[config.mk]
export PLATFORM = ihp-sg13g2
export DESIGN_NAME = move_scan_ctrl_flat
export DESIGN_NICKNAME = d
export VERILOG_FILES = /design/src/rtl/chess_move_pkg.sv /design/src/rtl/move_scan_ctrl_if.sv /design/src/rtl/move_slot_picker.sv /design/src/rtl/move_scan_ctrl.sv /design/src/flat_wrapper.sv
export SDC_FILE = /design/constraint.sdc
export NUM_CORES = 1
export LEC_CHECK = 0
export BUFFER_PORTS_ARGS = -buffer_cell sg13g2_buf_2
export CELL_PAD_IN_SITES_DETAIL_PLACEMENT = 0
export CELL_PAD_IN_SITES_GLOBAL_PLACEMENT = 1
export CORE_AREA = 35 35 402 405
export CTS_BUF_LIST = sg13g2_buf_16
export DETAILED_ROUTE_END_ITERATION = 12
export DIE_AREA = 0 0 437 440
export GPL_TIMING_DRIVEN = 1
export HOLD_SLACK_MARGIN = 0.03
export PLACE_DENSITY_LB_ADDON = 0.1
export SLEW_MARGIN = 10
export SYNTH_ARGS = -nofsm -noshare
export SYNTH_HDL_FRONTEND = slang
export SYNTH_SLANG_ARGS = --single-unit
[constraint.sdc]
create_clock -name clk -period 4.15 [get_ports clk]
set_input_delay 0.2075 -clock clk [delete_from_list [all_inputs] [get_ports clk]]
set_output_delay 0.2075 -clock clk [all_outputs]
set_load 0.05 [all_outputs]
[src/rtl/chess_move_pkg.sv]
// Shared definitions for the move-scan sequencer: move word field layout,
// colours, piece codes, slot order of the square array, and scan states.
// Optional build macro used by the slice: MOVE_SCAN_COLOR_FILTER_EN.
package chess_move_pkg;

   // Move word field layout
   localparam int MV_CAPT_LSB  = 24;   // captured piece
   localparam int MV_CAPT_W    = 6;
   localparam int MV_FINAL_LSB = 16;   // final position
   localparam int MV_FINAL_W   = 6;
   localparam int MV_PIECE_LSB = 8;    // initial piece
   localparam int MV_PIECE_W   = 6;
   localparam int MV_INIT_LSB  = 0;    // initial position
   localparam int MV_INIT_W    = 6;
   localparam int MV_COLOR_BIT = 13;   // colour bit of the initial piece

   localparam logic [31:0] EMPTY_MOVE = 32'h0000_0000;

   localparam logic WHITE = 1'b1;
   localparam logic BLACK = 1'b0;

   // Piece codes
   localparam logic [4:0] PAWN   = 5'b00010;
   localparam logic [4:0] KNIGHT = 5'b00001;
   localparam logic [4:0] BISHOP = 5'b01000;
   localparam logic [4:0] ROOK   = 5'b10000;
   localparam logic [4:0] QUEEN  = 5'b11000;
   localparam logic [4:0] KING   = 5'b00100;

   // Slot order inside a square's move vector
   localparam int SLOT_U   = 0;
   localparam int SLOT_D   = 1;
   localparam int SLOT_L   = 2;
   localparam int SLOT_R   = 3;
   localparam int SLOT_UL  = 4;
   localparam int SLOT_UR  = 5;
   localparam int SLOT_DL  = 6;
   localparam int SLOT_DR  = 7;
   localparam int SLOT_UUL = 8;
   localparam int SLOT_UUR = 9;
   localparam int SLOT_LLU = 10;
   localparam int SLOT_RRU = 11;
   localparam int SLOT_DDL = 12;
   localparam int SLOT_DDR = 13;
   localparam int SLOT_LLD = 14;
   localparam int SLOT_RRD = 15;

   typedef enum logic [2:0] {
      ST_IDLE   = 3'd0,
      ST_SETTLE = 3'd1,
      ST_FETCH  = 3'd2,
      ST_EMIT   = 3'd3,
      ST_DONE   = 3'd4
   } scan_state_t;

endpackage

[src/rtl/move_scan_ctrl_if.sv]
// Square-array and move-stream bundle of the move-scan sequencer.
// Optional build macro affecting the slice: MOVE_SCAN_COLOR_FILTER_EN.
//
// Stream handshake: a move transfers on a rising edge where move_valid and
// move_ready are both high. Once move_valid is raised, move_out stays
// stable and move_valid stays high until that transfer (clear excepted);
// move_ready may change freely and never depends combinationally on
// move_valid at the source.
interface move_scan_ctrl_if #(
   parameter int NUM_SLOTS = 16,
   parameter int MOVE_W    = 32
);
   logic                          sq_enable;
   logic [5:0]                    sq_sel;
   logic [NUM_SLOTS*MOVE_W-1:0]   sq_moves;
   logic [MOVE_W-1:0]             move_out;
   logic                          move_valid;
   logic                          move_ready;

   modport master (
      output sq_enable, sq_sel, move_out, move_valid,
      input  sq_moves, move_ready
   );

   modport slave (
      input  sq_enable, sq_sel, move_out, move_valid,
      output sq_moves, move_ready
   );
endinterface

[src/rtl/move_slot_picker.sv]
// Lowest-set-bit priority pick over the pending slots of one square:
// returns the selected move word, its slot index and an any-pending flag.
// Optional build macro of the slice (no effect here): MOVE_SCAN_COLOR_FILTER_EN.
module move_slot_picker #(
   parameter int NUM_SLOTS = 16,
   parameter int MOVE_W    = 32,
   localparam int IDX_W    = (NUM_SLOTS > 1) ? $clog2(NUM_SLOTS) : 1
) (
   input  logic [NUM_SLOTS*MOVE_W-1:0] words,
   input  logic [NUM_SLOTS-1:0]        mask,
   output logic [MOVE_W-1:0]           word,
   output logic [IDX_W-1:0]            idx,
   output logic                        any
);

   // Walk from the top slot down so the lowest pending slot wins
   always_comb begin
      word = '0;
      idx  = '0;
      any  = |mask;
      for (int k = NUM_SLOTS - 1; k >= 0; k--) begin
         if (mask[k]) begin
            word = words[k*MOVE_W +: MOVE_W];
            idx  = IDX_W'(k);
         end
      end
   end

endmodule

[src/rtl/move_scan_ctrl.sv]
// Move-scan sequencer: enables the square array, waits for propagation,
// walks squares 0..NUM_SQUARES-1 and streams every non-empty move word.
// Build macro MOVE_SCAN_COLOR_FILTER_EN: when defined, only moves whose
// initial-piece colour equals the side to move (latched at start) are sent.
module move_scan_ctrl
   import chess_move_pkg::*;
#(
   parameter int SETTLE_CYCLES = 16,
   parameter int NUM_SQUARES   = 64,
   parameter int NUM_SLOTS     = 16,
   parameter int MOVE_W        = 32,
   parameter int CNT_W         = 11
) (
   input  logic                 clk,
   input  logic                 clear,
   input  logic                 start,
   input  logic                 engineColor,
   move_scan_ctrl_if.master     scan,
   output logic                 busy,
   output logic                 done,
   output logic [CNT_W-1:0]     move_count,
   output scan_state_t          state_dbg
);

   // A zero settle time is treated as one cycle
   localparam int SETTLE_EFF = (SETTLE_CYCLES < 1) ? 1 : SETTLE_CYCLES;
   localparam int SET_W      = (SETTLE_EFF > 1) ? $clog2(SETTLE_EFF) : 1;
   localparam int IDX_W      = (NUM_SLOTS > 1) ? $clog2(NUM_SLOTS) : 1;
   localparam logic [SET_W-1:0] SET_LOAD = SET_W'(SETTLE_EFF - 1);
   localparam logic [5:0]       LAST_SQ  = 6'(NUM_SQUARES - 1);

   scan_state_t                 state;
   logic [SET_W-1:0]            set_cnt;
   logic [NUM_SLOTS*MOVE_W-1:0] buf_words;
   logic [NUM_SLOTS-1:0]        pending;
   logic [IDX_W-1:0]            cur_idx;

   logic [NUM_SLOTS-1:0]        live_mask;
   logic [NUM_SLOTS*MOVE_W-1:0] pick_words;
   logic [NUM_SLOTS-1:0]        pick_mask;
   logic [MOVE_W-1:0]           pick_word;
   logic [IDX_W-1:0]            pick_idx;
   logic                        pick_any;
   logic                        handshake;

`ifdef MOVE_SCAN_COLOR_FILTER_EN
   logic color_q;

   // Side to move, frozen for the whole scan
   always_ff @(posedge clk) begin
      if (clear)
         color_q <= BLACK;
      else if (state == ST_IDLE && start)
         color_q <= engineColor;
   end

   // Pending slots of the live square: non-empty and own colour
   always_comb begin
      live_mask = '0;
      for (int k = 0; k < NUM_SLOTS; k++)
         live_mask[k] = (scan.sq_moves[k*MOVE_W +: MOVE_W] != '0) &&
                        (scan.sq_moves[k*MOVE_W + MV_COLOR_BIT] == color_q);
   end
`else
   logic unused_engine_color;
   assign unused_engine_color = engineColor;

   // Pending slots of the live square: every non-empty word
   always_comb begin
      live_mask = '0;
      for (int k = 0; k < NUM_SLOTS; k++)
         live_mask[k] = (scan.sq_moves[k*MOVE_W +: MOVE_W] != '0);
   end
`endif

   assign handshake = scan.move_valid && scan.move_ready;
   assign state_dbg = state;

   // Picker sees the live square in FETCH, and the buffer minus the slot
   // being sent in EMIT, so the next move is ready at the handshake edge
   always_comb begin
      pick_words = buf_words;
      pick_mask  = pending & ~(NUM_SLOTS'(1) << cur_idx);
      if (state == ST_FETCH) begin
         pick_words = scan.sq_moves;
         pick_mask  = live_mask;
      end
   end

   move_slot_picker #(
      .NUM_SLOTS (NUM_SLOTS),
      .MOVE_W    (MOVE_W)
   ) u_picker (
      .words (pick_words),
      .mask  (pick_mask),
      .word  (pick_word),
      .idx   (pick_idx),
      .any   (pick_any)
   );

   // Scan FSM with registered outputs
   always_ff @(posedge clk) begin
      if (clear) begin
         state           <= ST_IDLE;
         set_cnt         <= '0;
         buf_words       <= '0;
         pending         <= '0;
         cur_idx         <= '0;
         scan.sq_sel     <= '0;
         scan.sq_enable  <= 1'b0;
         scan.move_out   <= '0;
         scan.move_valid <= 1'b0;
         busy            <= 1'b0;
         done            <= 1'b0;
         move_count      <= '0;
      end else begin
         done <= 1'b0;
         case (state)
            ST_IDLE: begin
               if (start) begin
                  state          <= ST_SETTLE;
                  set_cnt        <= SET_LOAD;
                  scan.sq_sel    <= '0;
                  scan.sq_enable <= 1'b1;
                  busy           <= 1'b1;
                  move_count     <= '0;
               end
            end
            ST_SETTLE: begin
               if (set_cnt == '0)
                  state <= ST_FETCH;
               else
                  set_cnt <= set_cnt - SET_W'(1);
            end
            ST_FETCH: begin
               buf_words <= scan.sq_moves;
               pending   <= live_mask;
               if (pick_any) begin
                  state           <= ST_EMIT;
                  scan.move_valid <= 1'b1;
                  scan.move_out   <= pick_word;
                  cur_idx         <= pick_idx;
               end else if (scan.sq_sel == LAST_SQ) begin
                  state          <= ST_DONE;
                  scan.sq_enable <= 1'b0;
                  done           <= 1'b1;
               end else begin
                  scan.sq_sel <= scan.sq_sel + 6'd1;
               end
            end
            ST_EMIT: begin
               if (handshake) begin
                  move_count <= move_count + CNT_W'(1);
                  pending    <= pick_mask;
                  if (pick_any) begin
                     scan.move_out <= pick_word;
                     cur_idx       <= pick_idx;
                  end else begin
                     scan.move_valid <= 1'b0;
                     scan.move_out   <= EMPTY_MOVE;
                     if (scan.sq_sel == LAST_SQ) begin
                        state          <= ST_DONE;
                        scan.sq_enable <= 1'b0;
                        done           <= 1'b1;
                     end else begin
                        state       <= ST_FETCH;
                        scan.sq_sel <= scan.sq_sel + 6'd1;
                     end
                  end
               end
            end
            ST_DONE: begin
               state <= ST_IDLE;
               busy  <= 1'b0;
            end
            default: begin
               state <= ST_IDLE;
            end
         endcase
      end
   end

endmodule

[src/flat_wrapper.sv]
// flat-port wrapper written by rule: the top's interface ports become plain ports
module move_scan_ctrl_flat import chess_move_pkg::*;
#(
   parameter int SETTLE_CYCLES = 16,
   parameter int NUM_SQUARES   = 64,
   parameter int NUM_SLOTS     = 16,
   parameter int MOVE_W        = 32,
   parameter int CNT_W         = 11
)
  (clk, clear, start, engineColor, busy, done, move_count, state_dbg, scan_sq_enable, scan_sq_sel, scan_move_out, scan_move_valid, scan_sq_moves, scan_move_ready);
  move_scan_ctrl_if #(.NUM_SLOTS(NUM_SLOTS), .MOVE_W(MOVE_W)) scan_i ();
  input  logic clk;
  input  logic clear;
  input  logic start;
  input  logic engineColor;
  output logic busy;
  output logic done;
  output logic [CNT_W-1:0] move_count;
  output scan_state_t state_dbg;
  output wire logic [$bits(scan_i.sq_enable)-1:0] scan_sq_enable;
  output wire logic [$bits(scan_i.sq_sel)-1:0] scan_sq_sel;
  output wire logic [$bits(scan_i.move_out)-1:0] scan_move_out;
  output wire logic [$bits(scan_i.move_valid)-1:0] scan_move_valid;
  input wire logic [$bits(scan_i.sq_moves)-1:0] scan_sq_moves;
  input wire logic [$bits(scan_i.move_ready)-1:0] scan_move_ready;
  assign scan_sq_enable = scan_i.sq_enable;
  assign scan_sq_sel = scan_i.sq_sel;
  assign scan_move_out = scan_i.move_out;
  assign scan_move_valid = scan_i.move_valid;
  assign scan_i.sq_moves = scan_sq_moves;
  assign scan_i.move_ready = scan_move_ready;
  move_scan_ctrl #(.SETTLE_CYCLES(SETTLE_CYCLES), .NUM_SQUARES(NUM_SQUARES), .NUM_SLOTS(NUM_SLOTS), .MOVE_W(MOVE_W), .CNT_W(CNT_W)) u_core (.clk(clk), .clear(clear), .start(start), .engineColor(engineColor), .scan(scan_i), .busy(busy), .done(done), .move_count(move_count), .state_dbg(state_dbg));
endmodule
==> results.toml, run 1 <==
[yosys]
synth_cells = 3637
synth_comb_area_leader = "simple AND/OR/NAND/NOR gates"
yosys-mux-area-fraction_pct = 10.30
ys_ff_latch = 592
avgSynthCellArea_um2 = 16.57
synthSimpleGateAreaFrac_pct = 22.84
netlist_area_um2 = 60260
synth_compound_area_share_pct = 13.68
yosysWarnings = 1
yosysSeqAreaShare_pct = 48.13
synth_ff_type = "dfrbpq_1"
synth_cell_types = 34
synthXorXnorAreaFrac_pct = 0

[detailed_routing]
dr.pass1.iters = 5
via_count = 31284
postRouteAntennaNets = 0
drc_errors = 0
finalWirelength_um = 203900
drtIter0Drc = 2395
wire_per_inst_um = 40.38
via_per_inst = 6.196

[hold_path]
worstHoldStart = "scan_sq_moves[352]"
worstHoldPathType = "in -> reg"

[critical_path]
reg2reg_from = "u_core.state_dbg[2]"
critPathArrivalTime_ns = 3.71
critPathLaunch = "u_core.state_dbg[2]"
cp-end-kind = "flip-flop"
start_kind = "flip-flop"
critPathMaxFanout = 8
criticalPathCategory = "reg -> reg"
cp.required_ns = 4.36

[die]
fp.dieW_um = 437
die_area_um2 = 192300
tapCellCount = 0
start_util_pct = 44.82
fp-row-count = 97
core_um2 = 134500
ioPinCount = 573
die_h_um = 440

[clock_tree]
root_buffer = "buf_16"
cts_buffer_depth = 3
cts_tree = "done"
h-tree-depth = 4
ctsResizeCount = 0
cts.clk_slew.worst_paths_ns = 0.03
clock_latency_ns = 0.35
clock_sinks = 592
cts_made_buffers = 91
cts_setup_buffers = 0
holdBufCountCts = 82

[timing]
relSlewSlack_pct = 67.37
finalWorstSetupSlack_ns = 0.6435
setup_violations = 0
whs_ns = 0.07789
finalCritPeriodShare_pct = 84.49
max_freq_mhz = 285.2
finalHoldViolations = 0
skew_ns = 0.01652
fin_tns_setup_ns = 0
rsz0062_at_grt = "no"
timing.final.crit_period_ns = 3.507
drv_fanout = 1
slew_viol_final = 0
worst_pin_slew_ns = 0.8181

[power_and_ir_drop]
total_power_mw = 20.40
peakVddDrop_mv = 7.544
power.density_nw_per_um2 = 270.2
leakage_nw = 4071

[global_route]
grtUsagemetal4_pct = 0.5168
busiest_layer = "Metal2"
grt_overflow = 0
grt_max_degree = 17
antenna_found_initial = 0
use_metal2_pct = 31.31
grt_first_pass_wirelength_um = 276900
grt_use_total_pct = 13.25
use_metal3_pct = 21.99
grt_pass1_vias = 31499

[final_layout]
fillCellCount = 7579
nets = 5562
postLayoutCoreUtil_pct = 56.13
layout-drive-gt1-share_pct = 14.18
syn_to_final_growth_pct = 25.25
diodes = 0

[placed_design]
gp_congestion = 0.5776
numPortBuffers = 571
hpwl_um = 174500
place_ws_ns = 0.7162

[status]
violations = "fanout limit"
status = "finished, violations left"

[job]
cap_violations = 0
-- layout by cell type, fill, tap and decap left out, types with 16 or more instances in the layout --
master,n
o21ai_1,221
a22oi_1,54
and2_1,428
nor4_1,124
nand2b_1,68
buf_16,97
nand2_1,355
nor4_2,35
dfrbpq_1,592
nor2b_1,27
a221oi_1,136
nor3_1,73
or2_1,16
mux2_1,342
nand3_1,74
tiehi,592
dlygate4sd3_1,83
a21oi_1,355
buf_2,576
nand4_1,25
inv_1,25
buf_1,390
nor2_1,287
a21o_1,34
-- critical path, cell delays in order, from the launching register on --
cell and delay [ns]:
dfrbpq_1 0.23, nand2b_1 0.28, nor2_2 0.33, buf_1 0.22
buf_1 0.21, o21ai_1 0.25, buf_1 0.21, or2_1 0.14
o21ai_1 0.09, nor4_1 0.12, a221oi_1 0.40, o21ai_1 0.25
a221oi_1 0.50, o21ai_1 0.13
-- where the power goes --
| group | switching [mW] | total, mW | internal (mW) |
|---|---|---|---|
| clock | 1.82 | 5.21 | 3.39 |
| sequential | 0.141 | 8.72 | 8.57 |
| combinational | 4.35 | 6.47 | 2.12 |
| total | 6.31 | 20.4 | 14.1 |
-- registers in the layout (all words and copies together), names as in the netlist, 3 cells and up --
name and count:
u_core.set_cnt 4, u_core.scan.sq_sel 6, u_core.scan.move_out 32, u_core.buf_words 512
u_core.pending 16, u_core.move_count 11, u_core.state_dbg 3, u_core.cur_idx 4
-- logic make-up after synthesis --
| kind of cell | Yosys count |
|---|---|
| multiplexers | 342 |
| flip-flops | 592 |
| buffers and inverters | 351 |
| AO/OA/AOI/OAI | 802 |
| other | 1 |
| AND/OR/NAND/NOR | 1549 |
-- synth_stat cells (22+ instances only) --
library cell  number  share of area [%]
nor2b_1           27               0.41
nand2b_1          68                1.0
nor4_1           124                2.2
buf_2             86                1.3
dfrbpq_1         592                 48
a21o_1            34               0.72
nand3_1           74                1.1
nand4_1           25               0.45
a22oi_1           54               0.97
a21oi_1          355                5.3
inv_1             25               0.23
buf_4             22               0.53
mux2_1           342                 10
buf_1            206                2.5
nor3_1            73                1.1
nor2_1           287                3.5
nor4_2            35                1.3
a221oi_1         136                3.3
nand2_1          355                4.3
and2_1           428                6.4
o21ai_1          221                3.3
-- per-layer routing --
layer / share of wire [%] / wire length (µm)
Metal2: 49 / 99850
Metal3: 46 / 93360
Metal4: 5.0 / 10290
Metal5: 0.18 / 375
-- final cells by class --
class,count,area (µm²),share of cell area [%]
Tie cell,592,4296,5.693
Multi-Input combinational cell,2693,28220,37.38
Timing Repair Buffer,1050,9426,12.49
Sequential cell,592,29000,38.42
Inverter,25,136.1,0.1803
Clock buffer,97,4400,5.830
-- worst paths after layout --
kind                        endpoint  slack (ns)  depth (start not counted)
min reg2reg       u_core.pending[10]        0.29                          2
max          u_core.scan.move_out[3]        0.64                         13
min            u_core.buf_words[352]        0.08                          3
max reg2reg  u_core.scan.move_out[3]        0.64                         13
-- stage by stage --
| step | area, µm² | cells |
|---|---|---|
| floorplan | 64550 | 4228 |
| global placement | 69720 | 4869 |
| detailed placement | 69720 | 4869 |
| CTS | 75460 | 5048 |
| global route | 75480 | 5049 |
| finish | 75480 | 5049 |
Note: power is estimated with default switching activity, not from simulation.
==> inputs of run 2 (changes only) <==
Settings changed: ABC_AREA set to 1, CORE_AREA 35 35 402 405 to 35 35 405 408, DIE_AREA 0 0 437 440 to 0 0 440 443.
Clock period 4.15 ns to 3.3 ns, I/O delays scaled along.
==> results.toml, run 2 <==
[timing]
fin_tns_setup_ns = 0
finalHoldViolations = 0
max_freq_mhz = 322.5
setup_violations = 0
worst_pin_slew_ns = 0.3973
relSlewSlack_pct = 84.16
rsz0062_at_grt = "no"
timing.final.crit_period_ns = 3.101
finalCritPeriodShare_pct = 93.96
drv_fanout = 1
slew_viol_final = 0
skew_ns = 0.01234

[critical_path]
cp.required_ns = 3.51
start_kind = "input port"
cp-end-kind = "flip-flop"
criticalPathCategory = "in -> reg"
critPathMaxFanout = 8
critPathArrivalTime_ns = 3.31

[power_and_ir_drop]
total_power_mw = 32.40
power.density_nw_per_um2 = 421.8
leakage_nw = 4086
peakVddDrop_mv = 8.997

[final_layout]
diodes = 0
final_common_cell = "nor2_1"
top_register = "u_core.buf_words"
nets = 6268
layout-drive-gt1-share_pct = 13.69
layout_common_cells = "837 x nor2_1, 647 x o21ai_1, 598 x buf_2"
instances_no_fill = 5755
syn_to_final_growth_pct = 25.66
top_regs = "u_core.buf_words x512, u_core.scan.move_out x32, u_core.pending x16"
fillCellCount = 7745
largest_reg_flops = 512

[placed_design]
numPortBuffers = 571
dp.cells = 5491
hpwl_um = 152400
gp_congestion = 0.5704

[global_route]
grt_max_degree = 17
grt_first_pass_wirelength_um = 254300
grt_pass1_vias = 32373
antenna_found_initial = 0
grt_overflow = 0
grt_use_total_pct = 11.65

[clock_tree]
h-tree-depth = 4
cts_tree = "done"
clock_sinks = 592
root_buffer = "buf_16"
cts_made_buffers = 91
cts.clk_slew.worst_paths_ns = 0.03
cts_buffer_depth = 3
clock_latency_ns = 0.35

[detailed_routing]
finalWirelength_um = 181400
wl_metal2_um = 89890
drc_errors = 0
wire_per_inst_um = 31.52
wl_metal3_um = 84340
dr_wl_metal4_um = 6908
dr.pass1.iters = 5
via_count = 31852
postRouteAntennaNets = 0
drtIter0Drc = 1733
via_per_inst = 5.535

[yosys]
netlist_top_cells_count = "839 x nor2_1, 647 x o21ai_1, 592 x dfrbpq_1, 509 x a21oi_1, 421 x nand2b_1"
netlist_area_um2 = 61120
synth_most_common_cell = "nor2_1"
synth_cells = 4161
ys_ff_latch = 592
synth_area_leaders = "dfrbpq_1 47%, nor2_1 10%, o21ai_1 9.6%, a21oi_1 7.6%, nand2b_1 6.2%"
synth_cell_types = 33
synth_ff_type = "dfrbpq_1"
yosysWarnings = 1
yosysTopAreaCell = "dfrbpq_1"
yosysTopAreaCellShare_pct = 47.45
yosysSeqAreaShare_pct = 47.45
avgSynthCellArea_um2 = 14.69

[die]
core_um2 = 135500
start_util_pct = 45.10
die_area_um2 = 194900
die_h_um = 443
fp.dieW_um = 440
ioPinCount = 573
fp-row-count = 97
tapCellCount = 0

[status]
status = "finished, violations left"
violations = "fanout limit"

[hold_path]
worstHoldPathType = "in -> reg"

[job]
cap_violations = 0
==> run 2: cell types whose count changed after synthesis, moves of 70 or more <==
cell / delta
nor2_1: +552
o21ai_1: +426
and2_1: -425
nand2b_1: +353
mux2_1: -342
inv_1: +180
a21oi_1: +154
a221oi_1: -133
nand2_1: -100
buf_1: -86
buf_8: +70
==> run 2: final cells by class <==
| class | count | area, µm² | share of cell area, % |
|---|---|---|---|
| clock buffers | 97 | 4400 | 5.728 |
| inverters | 220 | 1277 | 1.663 |
| multi-input cells | 3036 | 26250 | 34.18 |
| flip-flops and latches | 592 | 29000 | 37.76 |
| tie cells | 592 | 4296 | 5.594 |
| repair buffers | 1218 | 11580 | 15.08 |
==> run 2: path summary, 6_finish.rpt <==
path	from	to	slack (ns)	depth (start not counted)
setup / recovery	scan_sq_moves[359]	u_core.scan.move_out[9]	0.20	21
hold / removal	scan_sq_moves[80]	u_core.buf_words[80]	0.08	3
setup reg to reg	u_core.state_dbg[1]	u_core.scan.move_out[14]	0.29	21
hold reg to reg	u_core.move_count[3]	u_core.move_count[3]	0.30	2
==> run 2: power breakdown <==
group / total (mW) / switching [mW] / internal, mW
clock network: 6.55 / 2.28 / 4.27
registers: 12.7 / 0.336 / 12.4
logic: 13.1 / 8.91 / 4.19
total: 32.4 / 11.5 / 20.9
==> run 2: routing by layer <==
metal	vias to the layer above	GRT usage (%)	part of all wire, %
Metal1	16806	-	-
Metal4	8	0.4620	3.8
Metal2	14287	26.92	50
Metal3	751	19.83	47
Metal5	-	0.03785	0.13
==> run 2: worst max-delay path: stages <==
cell           delay, ns
dlygate4sd3_1       0.36
buf_2               0.09
nor4_1              0.22
nand4_1             0.19
nor2_1              0.24
buf_1               0.17
a21oi_2             0.08
buf_2               0.13
buf_1               0.19
buf_1               0.19
a21oi_1             0.12
a21oi_2             0.08
nor2b_1             0.14
o21ai_1             0.14
nand2_1             0.09
nand2_1             0.12
nand2_1             0.13
a21oi_1             0.18
o21ai_1             0.13
nand2_1             0.08
a21oi_1             0.08
==> run 2: cells by family after synthesis <==
| family | count (synthesis) | share of synthesized area [%] |
|---|---|---|
| AOI/OAI and AO/OA | 1243 | 19.04 |
| buffers and inverters | 532 | 9.644 |
| and+or+nand+nor | 1793 | 23.86 |
| other | 1 | 0.01187 |
| DFF | 592 | 47.45 |
==> run 2: through the flow <==
stage / hold WS, ns / utilization, % / cell area, µm² / worst slack [ns]
6_report: 0.08488 / 56.68 / 76810 / 0.1995
5_1_grt: 0.02571 / 56.68 / 76810 / 0.001788
4_1_cts: 0.03010 / 56.65 / 76770 / 0.1757
3_5_place_dp: 0.2924 / 51.40 / 69650 / 0.1597
3_3_place_gp: 0.2862 / 51.40 / 69650 / 0.2261
2_1_floorplan: 0.2823 / - / 65410 / 1.083
==> run 2: repair_timing <==
action / 4_1_cts / 5_1_grt
hold buffers: 166 / 0
endpoints found under the setup margin: 0 / 20
gates resized for setup: 0 / 8
setup buffers: 0 / 1
hold endpoints to repair: 166 / 0
==> inputs of run 3 (changes only) <==
Settings changed: CTS_BUF_LIST sg13g2_buf_16 to unset, PLACE_DENSITY set to 0.88, PLACE_DENSITY_LB_ADDON 0.1 to unset.
==> results.toml, run 3 (synthesis gave the netlist of run 2 again) <==
[critical_path]
cp-end-kind = "flip-flop"
critPathLaunch = "scan_sq_moves[356]"
critPathArrivalTime_ns = 3.43
rrSetupSlack_ns = 0.20
max_stage_delay_ns = 0.38
crit_slowest_cell = "dlygate4sd3_1"
critPathMaxFanout = 8
r2r_end = "u_core.scan.move_out[22]"
setup.worst_path.end = "u_core.scan.move_out[1]"
ff2ff_path_depth = 22
path_delay_family = "simple AND/OR/NAND/NOR gates"
cp.required_ns = 3.52
worstPathCellList = "dlygate4sd3_1 > buf_2 > nor4_1 > nand4_1 > nor2_2 > buf_1 > a21oi_2 > buf_1 > buf_1 > buf_1 > a21oi_1 > a21oi_1 > nor2_1 > o21ai_1 > nand2_1 > nand2_1 > nand2_1 > a21oi_1 > o21ai_1 > nand2_1 > a21oi_1"
path_depth = 21
reg2reg_from = "u_core.state_dbg[1]"
start_kind = "input port"
criticalPathCategory = "in -> reg"
critPathBufInv = 6

[detailed_routing]
dr.pass1.iters = 5
drtIter0Drc = 2213
wl_metal3_um = 80720
wl_metal2_um = 91600
drc_errors = 0
via_count = 33432
postRouteAntennaNets = 0
finalWirelength_um = 184100
wire_per_inst_um = 31.60
via_per_inst = 5.738
dr_wl_metal4_um = 11750

[timing]
slew_viol_final = 0
drv_fanout = 1
max_freq_mhz = 311.4
setup_violations = 0
worst_pin_slew_ns = 0.5421
whs_ns = 0.09280
skew_ns = 0.01119
finalCritPeriodShare_pct = 97.32
fin_tns_setup_ns = 0
timing.final.crit_period_ns = 3.212
finalHoldViolations = 0
relSlewSlack_pct = 78.38

[die]
start_util_pct = 45.10
tapCellCount = 0
core_um2 = 135500
fp.dieW_um = 440
ioPinCount = 573
fp-row-count = 97
die_h_um = 443
die_area_um2 = 194900

[final_layout]
largest_reg_flops = 512
top_register = "u_core.buf_words"
layout_common_cells = "838 x nor2_1, 647 x o21ai_1, 592 x dfrbpq_1, 592 x tiehi, 591 x buf_2"
layout-drive-gt1-share_pct = 13.25
diodes = 0
syn_to_final_growth_pct = 27.49
final_common_cell = "nor2_1"
top_regs = "u_core.buf_words x512, u_core.scan.move_out x32, u_core.pending x16"
fillCellCount = 7496
nets = 6339
instances_no_fill = 5826

[global_route]
antenna_found_initial = 0
grt_use_total_pct = 11.73
grt_pass1_vias = 32877
grt_max_degree = 17
grt_overflow = 0
grt_first_pass_wirelength_um = 257300

[hold_path]
worstHoldPathType = "in -> reg"

[clock_tree]
clock_latency_ns = 0.35
cts_made_buffers = 91
cts.clk_slew.worst_paths_ns = 0.02
clock_sinks = 592
cts_tree = "done"
h-tree-depth = 4
cts_buffer_depth = 3
root_buffer = "buf_16"

[power_and_ir_drop]
leakage_nw = 4073
power.density_nw_per_um2 = 416.2
peakVddDrop_mv = 10.53

[status]
violations = "fanout limit"
status = "finished, violations left"

[placed_design]
numPortBuffers = 571
hpwl_um = 151300
dp.cells = 5478
gp_congestion = 0.5797

[job]
cap_violations = 0
-- run 3: cell count changes in the layout (fill, tap and decap cells not counted), sizes merged --
cell / change
buf: -9
dlygate4sd3: +80
-- run 3: worst min path at each step --
stage                           from  slack, ns               endpoint  cells after the start
2_1_floorplan  u_core.buf_words[481]       0.28  u_core.buf_words[481]                      2
3_3_place_gp    u_core.move_count[4]       0.29   u_core.move_count[4]                      2
3_5_place_dp    u_core.move_count[5]       0.29   u_core.move_count[5]                      2
4_1_cts           scan_sq_moves[221]       0.03  u_core.buf_words[221]                      3
5_1_grt           scan_sq_moves[250]       0.03  u_core.buf_words[250]                      3
6_report          scan_sq_moves[100]       0.09  u_core.buf_words[100]                      3
-- run 3: final cells by class --
cell class	instances	area, µm²	area share [%]
flip-flops and latches	592	29000	37.22
inverters	220	1277	1.639
repair buffers	1289	12700	16.29
tie cells	592	4296	5.513
multi-input cells	3036	26260	33.69
clock buffers	97	4400	5.646
-- run 3: power by group --
part | switching (mW) | internal [mW]
Combinational | 8.99 | 4.14
Clock | 2.27 | 4.27
Sequential | 0.352 | 12.4
-- run 3: through the flow --
stage | area [µm²] | power, mW | worst slack (ns) | utilization [%]
4_1_cts | 77410 | 32.22 | 0.04998 | 57.12
6_report | 77930 | 32.43 | 0.08830 | 57.50
3_3_place_gp | 69420 | 25.26 | 0.1460 | 51.22
3_5_place_dp | 69420 | 25.49 | 0.05091 | 51.22
5_1_grt | 77930 | 34.20 | -0.01766 | 57.50
2_1_floorplan | 65410 | 21.83 | 1.083 | -
-- run 3: tightest hold or removal path, delay by kind of cell --
kind	cells	cell delay (ns)
and+or+nand+nor	1	0.04
buffers and inverters	1	0.06
AOI/OAI and AO/OA	1	0.13
-- run 3: routing by layer --
| metal | vias to the layer above | global-route usage, % | share of wire (%) |
|---|---|---|---|
| Metal1 | 16942 | - | - |
| Metal2 | 15237 | 28.33 | 50 |
| Metal3 | 1241 | 18.73 | 44 |
| Metal4 | 12 | 0.8541 | 6.4 |
| Metal5 | - | 0 | 0.017 |
-- run 3: repair_timing --
| action | CTS | global route |
|---|---|---|
| hold buffers | 220 | 26 |
| endpoints found under the hold margin | 220 | 26 |
| setup buffers | 0 | 5 |
| setup endpoints to repair | 0 | 32 |
| resized for setup | 0 | 10 |
